This design was run with modified .lib files in place of the original ASAP7 PDK's. Gate delays, capacitances and power were changed (see the excerpt below), so these are not the results of the original ASAP7. The PDK's .lef, .gds and wire RC files are unchanged.

==> config.mk <==
export PLATFORM = asap7
export DESIGN_NAME = free_list_ckpt
export DESIGN_NICKNAME = d
export VERILOG_FILES = /design/src/rtl/free_list_ckpt_pkg.sv /design/src/rtl/free_list_compact.sv /design/src/rtl/free_list_ckpt.sv
export SDC_FILE = /design/constraint.sdc
export NUM_CORES = 1
export LEC_CHECK = 0
export BUFFER_PORTS_ARGS = -buffer_cell BUFx4_ASAP7_75t_R
export CAP_MARGIN = 10
export CORE_ASPECT_RATIO = 0.5
export CORE_MARGIN = 3
export CORE_UTILIZATION = 40
export CORNER = WC
export DETAILED_ROUTE_END_ITERATION = 16
export MAX_ROUTING_LAYER = M5
export PLACE_DENSITY_LB_ADDON = 0.05
export SYNTH_ARGS = -nofsm -noshare
export SYNTH_HDL_FRONTEND = slang
export SYNTH_HIERARCHICAL = 1
export SYNTH_MINIMUM_KEEP_SIZE = 0
export SYNTH_SLANG_ARGS = --single-unit
export WC_NLDM_LIB_FILES = /design/modified/asap7sc7p5t_AO_RVT_SS_nldm_211120.lib /design/modified/asap7sc7p5t_INVBUF_RVT_SS_nldm_220122.lib /design/modified/asap7sc7p5t_OA_RVT_SS_nldm_211120.lib /design/modified/asap7sc7p5t_SIMPLE_RVT_SS_nldm_211120.lib /design/modified/asap7sc7p5t_SEQ_RVT_SS_nldm_220123.lib
==> constraint.sdc <==
# times in ps, capacitances in fF
create_clock -name clock -period 6250 [get_ports clock]
set_clock_uncertainty 20 [all_clocks]
set_input_delay 312.5 -clock clock [delete_from_list [all_inputs] [get_ports clock]]
set_output_delay 312.5 -clock clock [all_outputs]
set_load 10 [all_outputs]
==> src/rtl/free_list_ckpt_pkg.sv <==
// Shared defaults, width derivations and tag type for the physical-register free list.
package free_list_ckpt_pkg;

  localparam int DEF_N_WAY  = 2;
  localparam int DEF_N_PHYS = 64;
  localparam int DEF_N_ARCH = 32;
  localparam int DEF_N_CKPT = 4;

  // Tag 0 is the null tag, so N_PHYS+1 codes are needed.
  function automatic int calc_tag_w(input int n_phys);
    return $clog2(n_phys + 1);
  endfunction

  // One extra MSB on each pointer tells a full FIFO from an empty one.
  function automatic int calc_ptr_w(input int n_free);
    return $clog2(n_free) + 1;
  endfunction

  localparam int DEF_TAG_W = calc_tag_w(DEF_N_PHYS);
  localparam int DEF_PTR_W = calc_ptr_w(DEF_N_PHYS - DEF_N_ARCH);

  typedef logic [DEF_TAG_W-1:0] tag_t;

endpackage

==> src/rtl/free_list_compact.sv <==
// Packs the valid, non-null retire tags to the low slots (lowest port first) and counts them.
module free_list_compact #(
  parameter int N_WAY = 2,
  parameter int TAG_W = 7,
  localparam int CNT_W = $clog2(N_WAY) + 1
) (
  input  logic [N_WAY-1:0]            valid,
  input  logic [N_WAY-1:0][TAG_W-1:0] tags,
  output logic [N_WAY-1:0][TAG_W-1:0] packed_tags,
  output logic [CNT_W-1:0]            count
);

  logic [CNT_W-1:0] n;

  // NOTE: every variable assigned in an always_comb gets a default first,
  // otherwise paths that skip the assignment infer a latch.
  always_comb begin
    packed_tags = '0;
    n           = '0;
    for (int p = 0; p < N_WAY; p++) begin
      if (valid[p] && (tags[p] != '0)) begin
        for (int j = 0; j < N_WAY; j++) begin
          if (CNT_W'(j) == n) packed_tags[j] = tags[p];
        end
        n = n + CNT_W'(1);
      end
    end
  end

  assign count = n;

endmodule

==> src/rtl/free_list_ckpt.sv <==
// Circular free list of physical register tags with branch checkpoints of the head pointer.
module free_list_ckpt
  import free_list_ckpt_pkg::*;
#(
  parameter int N_WAY  = DEF_N_WAY,
  parameter int N_PHYS = DEF_N_PHYS,
  parameter int N_ARCH = DEF_N_ARCH,
  parameter int N_CKPT = DEF_N_CKPT,
  localparam int TAG_W  = calc_tag_w(N_PHYS),
  localparam int N_FREE = N_PHYS - N_ARCH,
  localparam int PTR_W  = calc_ptr_w(N_FREE),
  localparam int IDX_W  = PTR_W - 1,
  localparam int CNT_W  = $clog2(N_WAY) + 1,
  localparam int CID_W  = $clog2(N_CKPT)
) (
  input  logic                        clock,
  input  logic                        reset,
  input  logic [CNT_W-1:0]            alloc_num,
  output logic [N_WAY-1:0][TAG_W-1:0] alloc_tags,
  output logic [CNT_W-1:0]            free_num,
  output logic [PTR_W-1:0]            free_count,
  input  logic [N_WAY-1:0]            ret_valid,
  input  logic [N_WAY-1:0][TAG_W-1:0] ret_tags,
  input  logic                        ckpt_save,
  input  logic [CID_W-1:0]            ckpt_save_id,
  input  logic                        ckpt_restore,
  input  logic [CID_W-1:0]            ckpt_restore_id,
  output logic                        err
);

  logic [TAG_W-1:0] fifo_q [N_FREE];
  logic [PTR_W-1:0] ckpt_q [N_CKPT];
  logic [PTR_W-1:0] head_q, tail_q;
  logic             err_q;

  logic [PTR_W-1:0]            count;
  logic [N_WAY-1:0][TAG_W-1:0] ret_packed;
  logic [CNT_W-1:0]            ret_cnt;
  logic                        alloc_over, ret_over;
  logic [CNT_W-1:0]            alloc_eff, wr_num;
  logic [PTR_W-1:0]            head_d, tail_d, occ, space;
  logic                        err_d;

  free_list_compact #(
    .N_WAY (N_WAY),
    .TAG_W (TAG_W)
  ) u_compact (
    .valid       (ret_valid),
    .tags        (ret_tags),
    .packed_tags (ret_packed),
    .count       (ret_cnt)
  );

  // Outputs come from registered state only; alloc_num never reaches alloc_tags.
  always_comb begin
    count      = tail_q - head_q;
    free_count = count;
    free_num   = (count >= PTR_W'(N_WAY)) ? CNT_W'(N_WAY) : CNT_W'(count);
    for (int i = 0; i < N_WAY; i++) begin
      alloc_tags[i] = fifo_q[head_q[IDX_W-1:0] + IDX_W'(i)];
    end
    err = err_q;
  end

  // Restore overrides allocation; retire capacity is judged against the new head.
  always_comb begin
    alloc_over = (alloc_num > free_num);
    alloc_eff  = alloc_over ? free_num : alloc_num;
    head_d     = ckpt_restore ? ckpt_q[ckpt_restore_id] : head_q + PTR_W'(alloc_eff);
    occ        = tail_q - head_d;
    space      = (occ > PTR_W'(N_FREE)) ? '0 : PTR_W'(N_FREE) - occ;
    ret_over   = (PTR_W'(ret_cnt) > space);
    wr_num     = ret_over ? CNT_W'(space) : ret_cnt;
    tail_d     = tail_q + PTR_W'(wr_num);
    err_d      = err_q | (alloc_over & ~ckpt_restore) | ret_over;
  end

  // NOTE: the FIFO and checkpoint storage are reset because the list must
  // come up holding exactly the unmapped tags N_ARCH+1..N_PHYS.
  always_ff @(posedge clock or posedge reset) begin
    if (reset) begin
      for (int i = 0; i < N_FREE; i++) fifo_q[i] <= TAG_W'(N_ARCH + 1 + i);
      for (int c = 0; c < N_CKPT; c++) ckpt_q[c] <= '0;
      head_q <= '0;
      tail_q <= PTR_W'(N_FREE);
      err_q  <= 1'b0;
    end else begin
      // NOTE: non-blocking assignments here so every register samples the
      // pre-edge values computed by the combinational blocks.
      head_q <= head_d;
      tail_q <= tail_d;
      err_q  <= err_d;
      for (int k = 0; k < N_WAY; k++) begin
        if (CNT_W'(k) < wr_num) fifo_q[tail_q[IDX_W-1:0] + IDX_W'(k)] <= ret_packed[k];
      end
      if (ckpt_save) ckpt_q[ckpt_save_id] <= head_d;
    end
  end

endmodule

==> asap7_excerpts/config.mk <==
# Some lines of asap7/config.mk
# The design's config.mk overrides what is set with ?=.
export DONT_USE_CELLS          = *x1p*_ASAP7* *xp*_ASAP7*
export DONT_USE_CELLS          += SDF* ICG*
export IO_PLACER_H             ?= M4
export IO_PLACER_V             ?= M5
export MIN_ROUTING_LAYER       ?= M2
export MIN_CLK_ROUTING_LAYER   ?= M4
export MAX_ROUTING_LAYER       ?= M7
==> asap7_excerpts/tech.lef <==
# Some lines of asap7/lef/asap7_tech_1x_201209.lef
LAYER M2
  TYPE ROUTING ;
  DIRECTION HORIZONTAL ;
  WIDTH 0.018 ;
  PITCH 0.045 0.036 ;
END M2
LAYER M3
  TYPE ROUTING ;
  DIRECTION VERTICAL ;
  PITCH 0.036 ;
  WIDTH 0.018 ;
END M3
LAYER M4
  TYPE ROUTING ;
  DIRECTION HORIZONTAL ;
  PITCH 0.048 ;
  WIDTH 0.024 ;
END M4
LAYER M5
  TYPE ROUTING ;
  DIRECTION VERTICAL ;
  PITCH 0.048 ;
  WIDTH 0.024 ;
END M5
LAYER M6
  TYPE ROUTING ;
  DIRECTION HORIZONTAL ;
  PITCH 0.064 ;
  WIDTH 0.032 ;
END M6
LAYER M7
  TYPE ROUTING ;
  DIRECTION VERTICAL ;
  PITCH 0.064 ;
  WIDTH 0.032 ;
  TYPE ROUTING ;
  DIRECTION VERTICAL ;
END M7
# Some lines of asap7/lef/asap7sc7p5t_28_R_1x_220121a.lef
SITE asap7sc7p5t
  CLASS CORE ;
  SIZE 0.054 BY 0.270 ;
END asap7sc7p5t
==> asap7_excerpts/setRC.tcl <==
# Some lines of asap7/setRC.tcl
# kohm/um and fF/um, for estimates until the routed wires are extracted.
set_layer_rc -layer M2 -resistance 4.62311E-02 -capacitance 1.84542E-01
set_layer_rc -layer M3 -resistance 3.63251E-02 -capacitance 1.53955E-01
set_layer_rc -layer M4 -resistance 2.03083E-02 -capacitance 1.89434E-01
set_layer_rc -layer M5 -resistance 1.93005E-02 -capacitance 1.71593E-01
set_layer_rc -layer M6 -resistance 1.18619E-02 -capacitance 1.76146E-01
set_layer_rc -layer M7 -resistance 1.25311E-02 -capacitance 1.47030E-01
set_wire_rc -signal -resistance 3.23151E-02 -capacitance 1.73323E-01
set_wire_rc -clock -resistance 5.13971E-02 -capacitance 1.44549E-01
==> asap7_excerpts/modified/cells.lib <==
/* Modified .lib (not the original ASAP7 values) */
/* An excerpt, not the whole library; the values are the modified ones that the flow read. It holds,
   for a selection of cell families, the type with the most instances after synthesis (run 1). It
   also covers part of the worst setup path after layout (run 1). Some of that path's arcs have
   their delay table, with only the index points near the path's slews and loads. Of an arc's
   conditions, only those that set its delay on the path are kept. The other tables are samples, cut
   to their first index points. Units and nominal conditions, the same in each file, are given once.
   Other cells, attributes and tables are omitted. */
/* /design/modified/asap7sc7p5t_AO_RVT_SS_nldm_211120.lib (modified) */
library (asap7sc7p5t_AO_RVT_SS_nldm_211120) {
  delay_model : table_lookup;
  capacitive_load_unit (1,ff);
  leakage_power_unit : "1pW";
  time_unit : "1ps";
  voltage_unit : "1V";
  nom_voltage : 0.63;
  lu_table_template (delay_template_7x7_x1) {
    variable_1 : input_net_transition;
    variable_2 : total_output_net_capacitance;
  }
  cell (AO21x1_ASAP7_75t_R) {
    area : 0.08748;
    leakage_power () {
      value : 877.564;
    }
    pin (Y) {
      direction : output;
      function : "(A1 * A2) + (B)";
    }
    pin (A1) {
      direction : input;
      capacitance : 0.622552;
      rise_capacitance : 0.622552;
      fall_capacitance : 0.613543;
    }
    pin (A2) {
      direction : input;
      capacitance : 0.639185;
      rise_capacitance : 0.638897;
      fall_capacitance : 0.639185;
    }
    pin (B) {
      direction : input;
      capacitance : 0.640261;
      rise_capacitance : 0.635663;
      fall_capacitance : 0.640261;
    }
  }
  cell (AOI21x1_ASAP7_75t_R) {
    area : 0.11664;
    pin (Y) {
      direction : output;
      function : "(!A1 * !B) + (!A2 * !B)";
      timing () {
        related_pin : "B";
        timing_sense : negative_unate;
        timing_type : combinational;
        when : "(A1 * !A2)";
        cell_rise (delay_template_7x7_x1) {
          index_1 ("40, 80");
          index_2 ("1.44, 2.88");
          values ( \
            "33.6964, 44.1626", \
            "42.9526, 56.8266" \
          );
        }
      }
    }
    pin (A1) {
      direction : input;
      capacitance : 1.24563;
      rise_capacitance : 1.23518;
      fall_capacitance : 1.24563;
    }
    pin (A2) {
      direction : input;
      capacitance : 1.07128;
      rise_capacitance : 1.07128;
      fall_capacitance : 1.06855;
    }
    pin (B) {
      direction : input;
      capacitance : 1.29028;
      rise_capacitance : 1.29028;
      fall_capacitance : 1.28773;
    }
  }
}
/* /design/modified/asap7sc7p5t_INVBUF_RVT_SS_nldm_220122.lib (modified) */
library (asap7sc7p5t_INVBUF_RVT_SS_nldm_211120) {
  lu_table_template (delay_template_7x7_x1) {
    variable_1 : input_net_transition;
    variable_2 : total_output_net_capacitance;
  }
  cell (BUFx2_ASAP7_75t_R) {
    area : 0.0729;
    leakage_power () {
      value : 1452.14;
    }
    pin (Y) {
      direction : output;
      function : "A";
      timing () {
        related_pin : "A";
        timing_sense : positive_unate;
        timing_type : combinational;
        cell_fall (delay_template_7x7_x1) {
          index_1 ("80, 160, 320");
          index_2 ("23.04, 46.08");
          values ( \
            "118.578, 179.98", \
            "136.367, 198.112", \
            "159.352, 221.417" \
          );
        }
      }
    }
    pin (A) {
      direction : input;
      capacitance : 0.54702;
      rise_capacitance : 0.54702;
      fall_capacitance : 0.546885;
    }
  }
  cell (INVx1_ASAP7_75t_R) {
    area : 0.04374;
    leakage_power () {
      value : 622.299;
    }
    pin (Y) {
      direction : output;
      function : "!A";
      timing () {
        related_pin : "A";
        timing_sense : negative_unate;
        timing_type : combinational;
        cell_fall (delay_template_7x7_x1) {
          index_1 ("20, 40");
          index_2 ("1.44, 2.88, 5.76");
          values ( \
            "25.7222, 36.1455, 56.9468", \
            "35.0649, 47.5671, 68.35" \
          );
        }
      }
    }
    pin (A) {
      direction : input;
      capacitance : 0.671369;
      rise_capacitance : 0.671369;
      fall_capacitance : 0.67061;
    }
  }
}
/* /design/modified/asap7sc7p5t_OA_RVT_SS_nldm_211120.lib (modified) */
library (asap7sc7p5t_OA_RVT_SS_nldm_211120) {
  lu_table_template (delay_template_7x7_x1) {
    variable_1 : input_net_transition;
    variable_2 : total_output_net_capacitance;
  }
  power_lut_template (power_template_7x7_x1) {
    variable_1 : input_transition_time;
    variable_2 : total_output_net_capacitance;
  }
  cell (OA211x2_ASAP7_75t_R) {
    area : 0.11664;
    leakage_power () {
      value : 1975.35;
    }
    pin (Y) {
      direction : output;
      function : "(A1 * B * C) + (A2 * B * C)";
      internal_power () {
        related_pin : "C";
        when : "(!A1 * A2 * B)";
        rise_power (power_template_7x7_x1) {
          index_1 ("5, 10, 20");
          index_2 ("1.44, 2.88");
          values ( \
            "0.201886, 0.207176", \
            "0.200936, 0.206242", \
            "0.199265, 0.204992" \
          );
        }
      }
    }
    pin (A1) {
      direction : input;
      capacitance : 0.633525;
      rise_capacitance : 0.630076;
      fall_capacitance : 0.633525;
    }
    pin (A2) {
      direction : input;
      capacitance : 0.673964;
      rise_capacitance : 0.673964;
      fall_capacitance : 0.673334;
    }
    pin (B) {
      direction : input;
      capacitance : 0.510919;
      rise_capacitance : 0.510919;
      fall_capacitance : 0.503909;
    }
    pin (C) {
      direction : input;
      capacitance : 0.525218;
      rise_capacitance : 0.525218;
      fall_capacitance : 0.515577;
    }
  }
  cell (OA21x2_ASAP7_75t_R) {
    area : 0.10206;
    pin (Y) {
      direction : output;
      function : "(A1 * B) + (A2 * B)";
      timing () {
        related_pin : "A2";
        timing_sense : positive_unate;
        timing_type : combinational;
        cell_fall (delay_template_7x7_x1) {
          index_1 ("80, 160");
          index_2 ("11.52, 23.04");
          values ( \
            "146.107, 194.095", \
            "170.94, 219.588" \
          );
        }
      }
    }
    pin (A1) {
      direction : input;
      capacitance : 0.718207;
      rise_capacitance : 0.711663;
      fall_capacitance : 0.718207;
    }
    pin (A2) {
      direction : input;
      capacitance : 0.760094;
      rise_capacitance : 0.760094;
      fall_capacitance : 0.759003;
    }
    pin (B) {
      direction : input;
      capacitance : 0.744251;
      rise_capacitance : 0.744251;
      fall_capacitance : 0.735766;
    }
  }
}
/* /design/modified/asap7sc7p5t_SIMPLE_RVT_SS_nldm_211120.lib (modified) */
library (asap7sc7p5t_SIMPLE_RVT_SS_nldm_211120) {
  lu_table_template (delay_template_7x7_x1) {
    variable_1 : input_net_transition;
    variable_2 : total_output_net_capacitance;
  }
  power_lut_template (power_template_7x7_x1) {
    variable_1 : input_transition_time;
    variable_2 : total_output_net_capacitance;
  }
  cell (AND2x2_ASAP7_75t_R) {
    area : 0.08748;
    leakage_power () {
      value : 1716.43;
    }
    pin (Y) {
      direction : output;
      function : "(A * B)";
    }
    pin (A) {
      direction : input;
      capacitance : 0.55042;
      rise_capacitance : 0.55042;
      fall_capacitance : 0.537699;
    }
    pin (B) {
      direction : input;
      capacitance : 0.603177;
      rise_capacitance : 0.602562;
      fall_capacitance : 0.603177;
    }
  }
  cell (AND3x1_ASAP7_75t_R) {
    area : 0.08748;
    pin (Y) {
      direction : output;
      function : "(A * B * C)";
      timing () {
        related_pin : "B";
        timing_sense : positive_unate;
        timing_type : combinational;
        cell_fall (delay_template_7x7_x1) {
          index_1 ("40, 80");
          index_2 ("0.72, 1.44");
          values ( \
            "40.8218, 45.9393", \
            "51.0989, 56.4514" \
          );
        }
      }
    }
    pin (A) {
      direction : input;
      capacitance : 0.674862;
      rise_capacitance : 0.672867;
      fall_capacitance : 0.674862;
    }
    pin (B) {
      direction : input;
      capacitance : 0.628694;
      rise_capacitance : 0.628694;
      fall_capacitance : 0.61744;
    }
    pin (C) {
      direction : input;
      capacitance : 0.627722;
      rise_capacitance : 0.627722;
      fall_capacitance : 0.614294;
    }
  }
  cell (FAx1_ASAP7_75t_R) {
    area : 0.20412;
    leakage_power () {
      value : 1350.81;
    }
    pin (CON) {
      direction : output;
      function : "(!A * !B) + (!A * !CI) + (!B * !CI)";
      timing () {
        related_pin : "A";
        timing_sense : negative_unate;
        timing_type : combinational;
        when : "(B * !CI)";
        cell_rise (delay_template_7x7_x1) {
          index_1 ("80, 160, 320");
          index_2 ("1.44, 2.88");
          values ( \
            "110.605, 146.263", \
            "136.972, 180.259", \
            "171.731, 226.034" \
          );
        }
      }
    }
    pin (SN) {
      direction : output;
      function : "(A * B * !CI) + (A * !B * CI) + (!A * B * CI) + (!A * !B * !CI)";
    }
    pin (A) {
      direction : input;
      capacitance : 1.96726;
      rise_capacitance : 1.96726;
      fall_capacitance : 1.9634;
    }
    pin (B) {
      direction : input;
      capacitance : 2.15253;
      rise_capacitance : 2.15134;
      fall_capacitance : 2.15253;
    }
    pin (CI) {
      direction : input;
      capacitance : 1.63344;
      rise_capacitance : 1.62805;
      fall_capacitance : 1.63344;
    }
  }
  cell (NAND2x1_ASAP7_75t_R) {
    area : 0.08748;
    leakage_power () {
      value : 724.129;
    }
    pin (Y) {
      direction : output;
      function : "(!A) + (!B)";
      timing () {
        related_pin : "A";
        timing_sense : negative_unate;
        timing_type : combinational;
        cell_rise (delay_template_7x7_x1) {
          index_1 ("5, 10");
          index_2 ("0.72, 1.44");
          values ( \
            "30.9472, 40.7601", \
            "34.3465, 44.2437" \
          );
        }
      }
      internal_power () {
        related_pin : "B";
        rise_power (power_template_7x7_x1) {
          index_1 ("5, 10, 20");
          index_2 ("0.72, 1.44, 2.88");
          values ( \
            "0.246186, 0.253886, 0.259488", \
            "0.236075, 0.245717, 0.252395", \
            "0.228224, 0.233425, 0.24316" \
          );
        }
      }
    }
    pin (A) {
      direction : input;
      capacitance : 1.23936;
      rise_capacitance : 1.23936;
      fall_capacitance : 1.19584;
    }
    pin (B) {
      direction : input;
      capacitance : 1.23875;
      rise_capacitance : 1.23863;
      fall_capacitance : 1.23875;
    }
  }
  cell (NOR2x1_ASAP7_75t_R) {
    area : 0.08748;
    leakage_power () {
      value : 595.113;
    }
    pin (Y) {
      direction : output;
      function : "(!A * !B)";
      timing () {
        related_pin : "A";
        timing_sense : negative_unate;
        timing_type : combinational;
        cell_rise (delay_template_7x7_x1) {
          index_1 ("5, 10");
          index_2 ("0.72, 1.44");
          values ( \
            "14.7814, 19.7105", \
            "16.5114, 21.4771" \
          );
        }
      }
    }
    pin (A) {
      direction : input;
      capacitance : 1.34449;
      rise_capacitance : 1.30572;
      fall_capacitance : 1.34449;
    }
    pin (B) {
      direction : input;
      capacitance : 1.36659;
      rise_capacitance : 1.36659;
      fall_capacitance : 1.36412;
    }
  }
  cell (OR3x1_ASAP7_75t_R) {
    area : 0.08748;
    leakage_power () {
      value : 1117.62;
    }
    pin (Y) {
      direction : output;
      function : "(A) + (B) + (C)";
    }
    pin (A) {
      direction : input;
      capacitance : 0.680982;
      rise_capacitance : 0.680982;
      fall_capacitance : 0.680064;
    }
    pin (B) {
      direction : input;
      capacitance : 0.63352;
      rise_capacitance : 0.625343;
      fall_capacitance : 0.63352;
    }
    pin (C) {
      direction : input;
      capacitance : 0.634166;
      rise_capacitance : 0.623088;
      fall_capacitance : 0.634166;
    }
  }
  cell (OR4x1_ASAP7_75t_R) {
    area : 0.10206;
    pin (Y) {
      direction : output;
      function : "(A) + (B) + (C) + (D)";
      timing () {
        related_pin : "D";
        timing_sense : positive_unate;
        timing_type : combinational;
        cell_fall (delay_template_7x7_x1) {
          index_1 ("10, 20, 40");
          index_2 ("0.72, 1.44");
          values ( \
            "114.662, 127.155", \
            "118.216, 130.725", \
            "124.526, 137.05" \
          );
        }
      }
    }
    pin (A) {
      direction : input;
      capacitance : 0.686945;
      rise_capacitance : 0.686945;
      fall_capacitance : 0.683451;
    }
    pin (B) {
      direction : input;
      capacitance : 0.632251;
      rise_capacitance : 0.624316;
      fall_capacitance : 0.632251;
    }
    pin (C) {
      direction : input;
      capacitance : 0.627258;
      rise_capacitance : 0.617454;
      fall_capacitance : 0.627258;
    }
    pin (D) {
      direction : input;
      capacitance : 0.650933;
      rise_capacitance : 0.638961;
      fall_capacitance : 0.650933;
    }
  }
  cell (TIEHIx1_ASAP7_75t_R) {
    area : 0.04374;
    leakage_power () {
      value : 0.801249;
    }
    pin (H) {
      direction : output;
      function : "1";
    }
  }
  cell (XNOR2x2_ASAP7_75t_R) {
    area : 0.16038;
    leakage_power () {
      value : 2197.57;
    }
    pin (Y) {
      direction : output;
      function : "(A * B) + (!A * !B)";
      timing () {
        related_pin : "B";
        timing_sense : negative_unate;
        timing_type : combinational;
        when : "!A";
        cell_fall (delay_template_7x7_x1) {
          index_1 ("160, 320");
          index_2 ("1.44, 2.88, 5.76, 11.52");
          values ( \
            "108.249, 115.723, 127.784, 148.432", \
            "130.833, 138.292, 150.416, 171.164" \
          );
        }
      }
    }
    pin (A) {
      direction : input;
      capacitance : 1.16383;
      rise_capacitance : 1.16278;
      fall_capacitance : 1.16383;
    }
    pin (B) {
      direction : input;
      capacitance : 1.10784;
      rise_capacitance : 1.10784;
      fall_capacitance : 0.998006;
    }
  }
}
/* /design/modified/asap7sc7p5t_SEQ_RVT_SS_nldm_220123.lib (modified) */
library (asap7sc7p5t_SEQ_RVT_SS_nldm_220123) {
  lu_table_template (delay_template_7x7) {
    variable_1 : input_net_transition;
    variable_2 : total_output_net_capacitance;
  }
  power_lut_template (passive_power_template_7x1) {
    variable_1 : input_transition_time;
  }
  cell (DFFASRHQNx1_ASAP7_75t_R) {
    area : 0.37908;
    leakage_power () {
      value : 2002.19;
    }
    pin (QN) {
      direction : output;
      function : "IQN";
      timing () {
        related_pin : "CLK";
        timing_sense : non_unate;
        timing_type : rising_edge;
        cell_rise (delay_template_7x7) {
          index_1 ("10, 20, 40");
          index_2 ("2.88, 5.76, 11.52, 23.04");
          values ( \
            "112.72, 138.158, 182.385, 267.029", \
            "116.97, 142.408, 186.631, 271.276", \
            "124.857, 150.304, 194.598, 279.341" \
          );
        }
      }
    }
    pin (CLK) {
      direction : input;
      capacitance : 0.468701;
      rise_capacitance : 0.468701;
      fall_capacitance : 0.468068;
      internal_power () {
        when : "(!D * !RESETN * !SETN * !QN)";
        rise_power (passive_power_template_7x1) {
          index_1 ("5, 10");
          values ( \
            "0.271703, 0.269691" \
          );
        }
      }
    }
    pin (D) {
      direction : input;
      capacitance : 0.570036;
      rise_capacitance : 0.570036;
      fall_capacitance : 0.563428;
    }
    pin (RESETN) {
      direction : input;
      capacitance : 0.760347;
      rise_capacitance : 0.760347;
      fall_capacitance : 0.757151;
    }
    pin (SETN) {
      direction : input;
      capacitance : 1.10852;
      rise_capacitance : 1.10852;
      fall_capacitance : 1.10797;
    }
    ff (IQN,IQNN) {
      clear : "!SETN";
      clocked_on : "CLK";
      next_state : "!D";
      preset : "!RESETN";
    }
  }
}
# results with the modified .lib
* The excerpt's cells in the synthesized netlist (run 1)
** Cells by type
- OA211x2 :: number 287, total area 33.476 µm²
- DFFASRHQNx1 :: number 261, total area 98.940 µm²
- BUFx2 :: number 257, total area 18.735 µm²
- NAND2x1 :: number 244, total area 21.345 µm²
- INVx1 :: number 185, total area 8.092 µm²
- AO21x1 :: number 135, total area 11.810 µm²
- OR3x1 :: number 112, total area 9.798 µm²
- AOI21x1 :: number 77, total area 8.981 µm²
- AND2x2 :: number 74, total area 6.474 µm²
- OA21x2 :: number 58, total area 5.919 µm²
- NOR2x1 :: number 58, total area 5.074 µm²
- AND3x1 :: number 57, total area 4.986 µm²
- XNOR2x2 :: number 18, total area 2.887 µm²
- OR4x1 :: number 17, total area 1.735 µm²
- FAx1 :: number 5, total area 1.021 µm²
- TIEHIx1 :: number 1, total area 0.044 µm²
- types not in the excerpt (37) :: number 554, total area 70.567 µm²
- total :: number 2400, total area 309.883 µm²

* Cell delays on the worst setup path of the routed design (run 1)
Loads are pin plus wire capacitance. Wire resistance can move a delay away from a plain table lookup.
** Launch
- Kind :: reg2reg
- Launch clock arrival :: 146.2 ps
** Arcs
- DFFASRHQNx1 :: timing arc CLK to QN, edge in and out rise to rise, input wire delay 0.0 ps, input transition 28.7 ps, output load 9.40 fF, cell delay 173.4 ps, arrival at the output 319.6 ps
- INVx4 :: timing arc A to Y, edge in and out rise to fall, input wire delay 0.6 ps, input transition 178.2 ps, output load 8.88 fF, cell delay 79.3 ps, arrival at the output 399.4 ps
- FAx1 :: timing arc A to CON, edge in and out fall to rise, input wire delay 1.0 ps, input transition 97.3 ps, output load 2.58 fF, cell delay 145.9 ps, arrival at the output 546.3 ps
- XNOR2x2 :: timing arc B to Y, edge in and out rise to fall, input wire delay 0.1 ps, input transition 214.4 ps, output load 1.83 fF, cell delay 117.9 ps, arrival at the output 664.3 ps
- XNOR2x1 :: timing arc B to Y, edge in and out fall to fall, input wire delay 0.1 ps, input transition 32.5 ps, output load 1.27 fF, cell delay 50.9 ps, arrival at the output 715.3 ps
- OR2x2 :: timing arc B to Y, edge in and out fall to fall, input wire delay 0.0 ps, input transition 59.2 ps, output load 1.50 fF, cell delay 99.0 ps, arrival at the output 814.3 ps
- AOI21x1 :: timing arc B to Y, edge in and out fall to rise, input wire delay 0.1 ps, input transition 42.9 ps, output load 1.67 fF, cell delay 36.0 ps, arrival at the output 850.4 ps
- AND4x2 :: timing arc B to Y, edge in and out rise to rise, input wire delay 0.2 ps, input transition 57.5 ps, output load 12.87 fF, cell delay 131.6 ps, arrival at the output 982.3 ps
- INVx4 :: timing arc A to Y, edge in and out rise to fall, input wire delay 1.7 ps, input transition 134.8 ps, output load 6.84 fF, cell delay 62.1 ps, arrival at the output 1046.1 ps
- AND2x2 :: timing arc B to Y, edge in and out fall to fall, input wire delay 0.2 ps, input transition 71.2 ps, output load 3.07 fF, cell delay 68.2 ps, arrival at the output 1114.6 ps
- INVx1 :: timing arc A to Y, edge in and out fall to rise, input wire delay 0.2 ps, input transition 31.2 ps, output load 2.19 fF, cell delay 42.9 ps, arrival at the output 1157.7 ps
- FAx1 :: timing arc B to CON, edge in and out rise to fall, input wire delay 0.1 ps, input transition 58.2 ps, output load 1.08 fF, cell delay 80.7 ps, arrival at the output 1238.5 ps
- [5 not listed]
- INVx1 :: timing arc A to Y, edge in and out rise to fall, input wire delay 0.1 ps, input transition 38.9 ps, output load 1.69 fF, cell delay 36.7 ps, arrival at the output 1746.0 ps
- FAx1 :: timing arc CI to CON, edge in and out fall to rise, input wire delay 0.1 ps, input transition 39.4 ps, output load 2.40 fF, cell delay 113.7 ps, arrival at the output 1859.8 ps
- XNOR2x2 :: timing arc B to Y, edge in and out rise to fall, input wire delay 0.1 ps, input transition 211.3 ps, output load 3.01 fF, cell delay 123.4 ps, arrival at the output 1983.4 ps
- AND3x1 :: timing arc B to Y, edge in and out fall to fall, input wire delay 0.2 ps, input transition 41.0 ps, output load 0.73 fF, cell delay 41.1 ps, arrival at the output 2024.7 ps
- OR4x1 :: timing arc D to Y, edge in and out fall to fall, input wire delay 0.1 ps, input transition 17.3 ps, output load 0.76 fF, cell delay 117.8 ps, arrival at the output 2142.6 ps
- OR5x1 :: timing arc E to Y, edge in and out fall to fall, input wire delay 0.1 ps, input transition 44.2 ps, output load 4.31 fF, cell delay 206.7 ps, arrival at the output 2349.3 ps
- AND2x2 :: timing arc B to Y, edge in and out fall to fall, input wire delay 0.8 ps, input transition 130.1 ps, output load 0.71 fF, cell delay 73.1 ps, arrival at the output 2423.3 ps
- OA31x2 :: timing arc B1 to Y, edge in and out fall to fall, input wire delay 0.1 ps, input transition 20.9 ps, output load 11.32 fF, cell delay 128.8 ps, arrival at the output 2552.1 ps
- OA21x2 :: timing arc A2 to Y, edge in and out fall to fall, input wire delay 4.2 ps, input transition 121.6 ps, output load 18.41 fF, cell delay 186.5 ps, arrival at the output 2742.8 ps
- BUFx2 :: timing arc A to Y, edge in and out fall to fall, input wire delay 0.9 ps, input transition 183.0 ps, output load 23.65 fF, cell delay 138.3 ps, arrival at the output 2881.9 ps
- OA21x2 :: timing arc A1 to Y, edge in and out fall to fall, input wire delay 3.7 ps, input transition 151.5 ps, output load 11.61 fF, cell delay 157.2 ps, arrival at the output 3042.8 ps
- OAI22x1 :: timing arc A2 to Y, edge in and out fall to rise, input wire delay 1.2 ps, input transition 122.2 ps, output load 0.67 fF, cell delay 61.0 ps, arrival at the output 3105.1 ps
** At the end point
- Arrival time :: 3105.1 ps
- Data required time :: 6317.6 ps
- Setup slack :: 3212.5 ps

# results with the modified .lib
==> results of run 1 <==
-- power groups by stage --
stage	logic (mW)	registers [mW]	clock network, mW
finish	0.301	0.113	0.0315
global route	0.308	0.114	0.0329
CTS	0.297	0.112	0.0316
detailed placement	0.297	0.113	0
global placement	0.297	0.114	0
floorplan	0.261	0.109	0
-- worst max-delay path: stages (launching register included) --
cell and delay (ps):
DFFASRHQNx1 173, INVx4 79, FAx1 146, XNOR2x2 118, XNOR2x1 51, OR2x2 99, AOI21x1 36, AND4x2 132
INVx4 62, AND2x2 68, INVx1 43, FAx1 159, AO21x1 100, MAJx2 121, MAJx2 92, MAJx2 77
INVx1 37, FAx1 114, XNOR2x2 123, AND3x1 41, OR4x1 118, OR5x1 207, AND2x2 73, OA31x2 129
OA21x2 187, BUFx2 138, OA21x2 157, OAI22x1 61
-- area by class of cell --
type,instances,area [um^2]
inverters,190,8.65
flip-flops and latches,261,98.9
clock buffers,23,5.85
multi-input cells,1664,180
clock inverters,4,0.262
tie cells,261,11.4
fillers,4052,439
repair buffers,153,14.2
well taps,181,5.28
-- per-layer routing --
layer	wire, um	part of all wire [%]
M2	4370	38
M6	0	0
M3	5020	44
M4	1840	16
M5	177	1.6
M7	0	0
-- path summary, 6_finish.rpt --
path,start,end,slack [ps],cells past startpoint
max,head_q[1]$_DFF_PP0_,fifo_q[66]$_DFF_PP0_,3213,27
max reg2reg,head_q[1]$_DFF_PP0_,fifo_q[66]$_DFF_PP0_,3213,27
min reg2reg,fifo_q[178]$_DFF_PP0_,fifo_q[178]$_DFF_PP0_,97,1
min,fifo_q[178]$_DFF_PP0_,fifo_q[178]$_DFF_PP0_,97,1
min in group asynchronous,reset,ckpt_q[9]$_DFFE_PP0P_,213,3
max in group asynchronous,reset,fifo_q[60]$_DFF_PP1_,5624,4
-- synthesized netlist by cell type (all sizes together), types with 75 or more instances --
cell type	instances
OA211	287
BUF	284
DFFASRHQN	261
NAND2	247
INV	190
AO21	135
OR3	113
OA22	102
OR5	84
AO32	83
OR2	79
AOI21	77
AND2	75
-- cell usage in the layout, fill, tap and decap left out, types with 72 or more instances in the layout --
cell	synthesis	routed
AO21x1	135	135
DFFASRHQNx1	261	261
OR3x1	112	112
AND2x2	74	74
TIEHIx1	1	261
BUFx2	257	72
OA22x2	102	102
AO32x1	76	76
OR5x1	84	84
OA211x2	287	287
INVx1	185	180
AOI21x1	77	77
OR2x2	79	79
NAND2x1	244	244
-- kinds of logic after synthesis --
family | count (synthesis)
buffers and inverters | 474
flip-flops | 261
other | 1
adder cells (fa/ha/maj) | 8
AO/OA/AOI/OAI | 886
XOR/XNOR | 25
AND/OR/NAND/NOR | 745
-- registers in the layout, indices dropped and copies added, names as in the netlist --
register,flops
ckpt_q,24
head_q,6
fifo_q,224
err,1
tail_q,6
-- metrics by stage --
stage	utilization (%)	instances	total power [mW]	hold slack, ps	setup slack (ps)
after floorplan	-	2660	0.371	91.5	2661
after global placement	41.7	2710	0.411	95.9	3256
after detailed placement	41.7	2710	0.410	95.8	3242
after CTS	42.5	2737	0.441	96.9	3230
after global routing	42.5	2737	0.455	99.3	3124
final	42.5	2737	0.445	96.8	3213
==> run summary, run 1 <==
status -> completed
M4 Usage GRT -> 4.98%
clock sink total -> 261
CP Capture Type -> register
Switching Share -> 43.8%
Bufs on Longest Clock Path -> 3
Cell variety after synth -> 53
DP HPWL -> 7.75 mm
M2 Resource Use GR -> 27.8%
Starting Density -> 40.5%
critical path class -> reg -> reg
Final nets -> 2578
Slew Limit Headroom -> 4.13%
post-layout min period -> 3037 ps
fin crit share -> 48.6%
Flop pwr share -> 25.3%
setup tns final -> 0 ps
Final Max Slew Viols -> 0
Final Hold Viols -> 0
Yosys top cell area share -> 31.9%
DRC viols -> 0
Die Wd -> 45.4 um
num ports -> 49
compound-cell area share of the yosys netlist -> 34.3%
Pre-antenna DRT Iters -> 5
startpoint types -> register
setup bufs post-CTS -> 0
GRT Util Overall -> 14.4%
growth of design area from synthesis to finish -> 4.89%
hold buffers post-CTS -> 0
Simple-Gate Fraction of Synth Area -> 22.2%
Setup violations, final -> 0
asr flop ratio synth -> 100%
P per Cell Area -> 1370 nW/um^2
combinational share of power -> 67.6%
# H-tree levels -> 1
Leak Pwr -> 2130 nW
CORE AREA -> 764 um^2
VDD IR-drop max -> 0.000455 V
total CTS buffers -> 16
leading register cell type out of synthesis -> DFFASRHQNx1
fin area -> 325 um^2
drt total wl -> 11.4 mm
vias -> 27000
M3 usage in global routing -> 20.3%
Ant. Diodes -> 0
# resized after CTS -> 0
Avg Cell Area, Syn -> 0.129 um^2
clock latency on the worst-skew pair -> 148 ps
Post-Syn Area -> 310 um^2
gpl congestion -> 0.666
synth top area cells -> DFFASRHQNx1, OA211x2, NAND2x1
Psw -> 0.195 mW
first-pass GRT wire length -> 15.6 mm
worst slew pin tran -> 307 ps
Clock Tree Root -> BUFx8
Critical Path RT -> 6318 ps
xor/xnor cell area share of the yosys netlist -> 1.30%
sequential share of the synthesized area -> 31.9%
CP Max Fanout -> 20
Via density -> 9.87
Adder-Cell Fraction of Synth Area -> 0.456%
RSZ-0062 raised after global routing -> false
Clk network pwr share -> 7.1%
gr ovfl total -> 0
antenna viol nets, final -> 0
fmax -> 329 MHz
vias in the first global route -> 21400
share of cells above drive strength 1 -> 33.2%
TritonCTS clock tree -> done
largest net degree at the start of global routing -> 92
die area -> 1160 um^2
largest family of logic cells by synthesized area -> compound AO/OA/AOI/OAI gates
Internal Power -> 0.248 mW
initial DRC count -> 928
max cap viols -> 0
biggest area consumer among synthesized cells -> DFFASRHQNx1
Die Ht -> 25.7 um
site row count -> 72
gr busiest metal -> M2
Worst EP arrival -> 3105 ps
clock-pin slew on the worst setup and hold paths -> 30 ps
Hold Path Class -> reg -> reg
Avg WL per Cell -> 4.17 um
synth warn -> 33
Port Buffer Count -> 48
#FFs+latches synth -> 261
Mapped Cells -> 2400
Placement Cell Area -> 319 um^2
(Power assumes the default switching activity.)
==> run 2: changes to the inputs <==
- clock period: 6250 -> 2670 ps (I/O delays scaled with it)
# results with the modified .lib
==> run 2 against run 1 <==
First-iteration DRC count grew 3.1%. Combinational power grew 140%. Critical path depth is the same. Maximum frequency grew 16%. Utilization grew 0.94 points. Design area grew 2.2%. Non-clock buffer count grew 42. Count of clock-buffer cells in the layout shrank 4. Final cell count grew 1.6%. Wire length shrank 0.18%. Clock power grew 130%.
==> run summary, run 2 (synthesized netlist as in run 1, its figures left out) <==
gr busiest metal -> M2
DP HPWL -> 7.69 mm
Leak Pwr -> 2260 nW
site row count -> 72
Avg WL per Cell -> 4.09 um
total CTS buffers -> 16
setup tns final -> 0 ps
M3 usage in global routing -> 20.2%
growth of design area from synthesis to finish -> 7.21%
largest net degree at the start of global routing -> 102
DRC viols -> 0
first-pass GRT wire length -> 15.6 mm
Final nets -> 2622
CP Max Fanout -> 20
CP Capture Type -> register
Post-Place Cells -> 2711
Slew Limit Headroom -> 4.08%
Tot Pwr -> 1.05 mW
gpl congestion -> 0.674
clock sink total -> 261
startpoint types -> register
Pre-antenna DRT Iters -> 5
clock-pin slew on the worst setup and hold paths -> 32 ps
die area -> 1160 um^2
M3 Routed Length -> 5.08 mm
most common cell after layout, fill and taps aside -> OA211x2
CORE AREA -> 764 um^2
max cap viols -> 0
Largest regs -> fifo_q (224), ckpt_q (24)
clock latency on the worst-skew pair -> 150 ps
Final Max Slew Viols -> 0
fin crit share -> 98.0%
Setup violations, final -> 0
vias -> 27300
RSZ-0062 raised after global routing -> true
TritonCTS clock tree -> done
vias in the first global route -> 21700
Die Wd -> 45.4 um
DR WL M4 -> 1.81 mm
gr ovfl total -> 0
M2 Resource Use GR -> 27.7%
# H-tree levels -> 1
status -> completed
Hold Path Class -> in -> async
GRT Util Overall -> 14.3%
post-layout min period -> 2616 ps
P per Cell Area -> 3160 nW/um^2
Via density -> 9.81
most frequent cells in the layout -> OA211x2, DFFASRHQNx1, TIEHIx1
Critical Path RT -> 2758 ps
antenna viol nets, final -> 0
VDD IR-drop max -> 0.00142 V
Non-Filler Instances -> 2781
worst slew pin tran -> 307 ps
Ant. Diodes -> 0
num ports -> 49
Port Buffer Count -> 48
Bufs on Longest Clock Path -> 3
Fill cells -> 4123
Clock Tree Root -> BUFx8
M4 Usage GRT -> 4.81%
largest reg by FF count -> fifo_q
fmax -> 382 MHz
critical path class -> reg -> reg
Worst EP arrival -> 2704 ps
Starting Density -> 40.5%
share of cells above drive strength 1 -> 35.4%
max FFs per register -> 224
drt total wl -> 11.4 mm
initial DRC count -> 957
Die Ht -> 25.7 um
Routed M2 length -> 4.32 mm
Final Hold Viols -> 0
run 2: routing by layer:
metal / part of all wire [%] / vias up
M4: 16 / 163
M5: 1.6 / 0
M1: - / 8964
M3: 45 / 2531
M7: 0 / -
M2: 38 / 15600
M6: 0 / 0
run 2: final cells by class:
class                   instances  area (um^2)  share of cell area, %
clock buffers                  19         5.45                   1.64
clock inverters                 8        0.554                  0.167
inverters                     190         8.82                   2.66
multi-input cells            1666          183                   55.2
flip-flops and latches        261         98.9                   29.8
well taps                     181         5.28                   1.59
tie cells                     261         11.4                   3.44
repair buffers                195         18.4                   5.54
run 2: report_power, final:
group | switching [mW] | internal, mW | leakage, nW
Sequential | 0.0593 | 0.202 | 341
Combinational | 0.366 | 0.347 | 1820
Clock | 0.0373 | 0.0354 | 97.6
run 2: repair_timing:
action / in CTS / in global routing
gates cloned: 0 / 2
gates resized for setup: 6 / 6
setup endpoints to repair: 146 / 221
setup buffers: 19 / 20
pin swaps: 12 / 20
hold buffers: 0 / 0
run 2: stage by stage:
stage | area (um^2) | utilization (%) | hold WS (ps) | setup slack, ps
global route | 332 | 43.5 | 4.89 | -1.12
CTS | 329 | 43.1 | 12.2 | -57.9
detailed placement | 321 | 42.1 | 96.9 | -121
finish | 332 | 43.5 | 14.7 | 54.2
global placement | 321 | 42.1 | 95.5 | -105
floorplan | 328 | - | 91.0 | -628
run 2: final timing paths:
check                                       from                     end  slack, ps  cells past startpoint
max                          head_q[0]$_DFF_PP0_     fifo_q[0]$_DFF_PP0_         54                     27
min                                        reset  ckpt_q[13]$_DFFE_PP0P_         15                      2
max reg2reg                  head_q[0]$_DFF_PP0_     fifo_q[0]$_DFF_PP0_         54                     27
min reg2reg                fifo_q[181]$_DFF_PP0_   fifo_q[181]$_DFF_PP0_         96                      1
max in group asynchronous                  reset   fifo_q[171]$_DFF_PP1_       1979                      5
min in group clock                     ckpt_save   ckpt_q[9]$_DFFE_PP0P_         56                      3
run 2: worst max-delay path, cell delays in order, from the launching register on:
cell,delay [ps]
DFFASRHQNx1,146
INVx8,35
AND2x4,46
FAx1,63
BUFx3,61
XNOR2x2,79
XNOR2x1,51
OR2x2,90
AOI21x1,37
AND4x2,92
INVx5,40
AO221x1,92
FAx1,175
AO21x1,65
MAJx2,109
MAJx2,109
MAJx2,96
INVx2,32
FAx1,86
XNOR2x2,103
AND3x1,40
OR4x1,117
OR5x1,168
AND2x2,121
AND3x2,120
BUFx2,106
NAND2x2,131
OA22x2,115
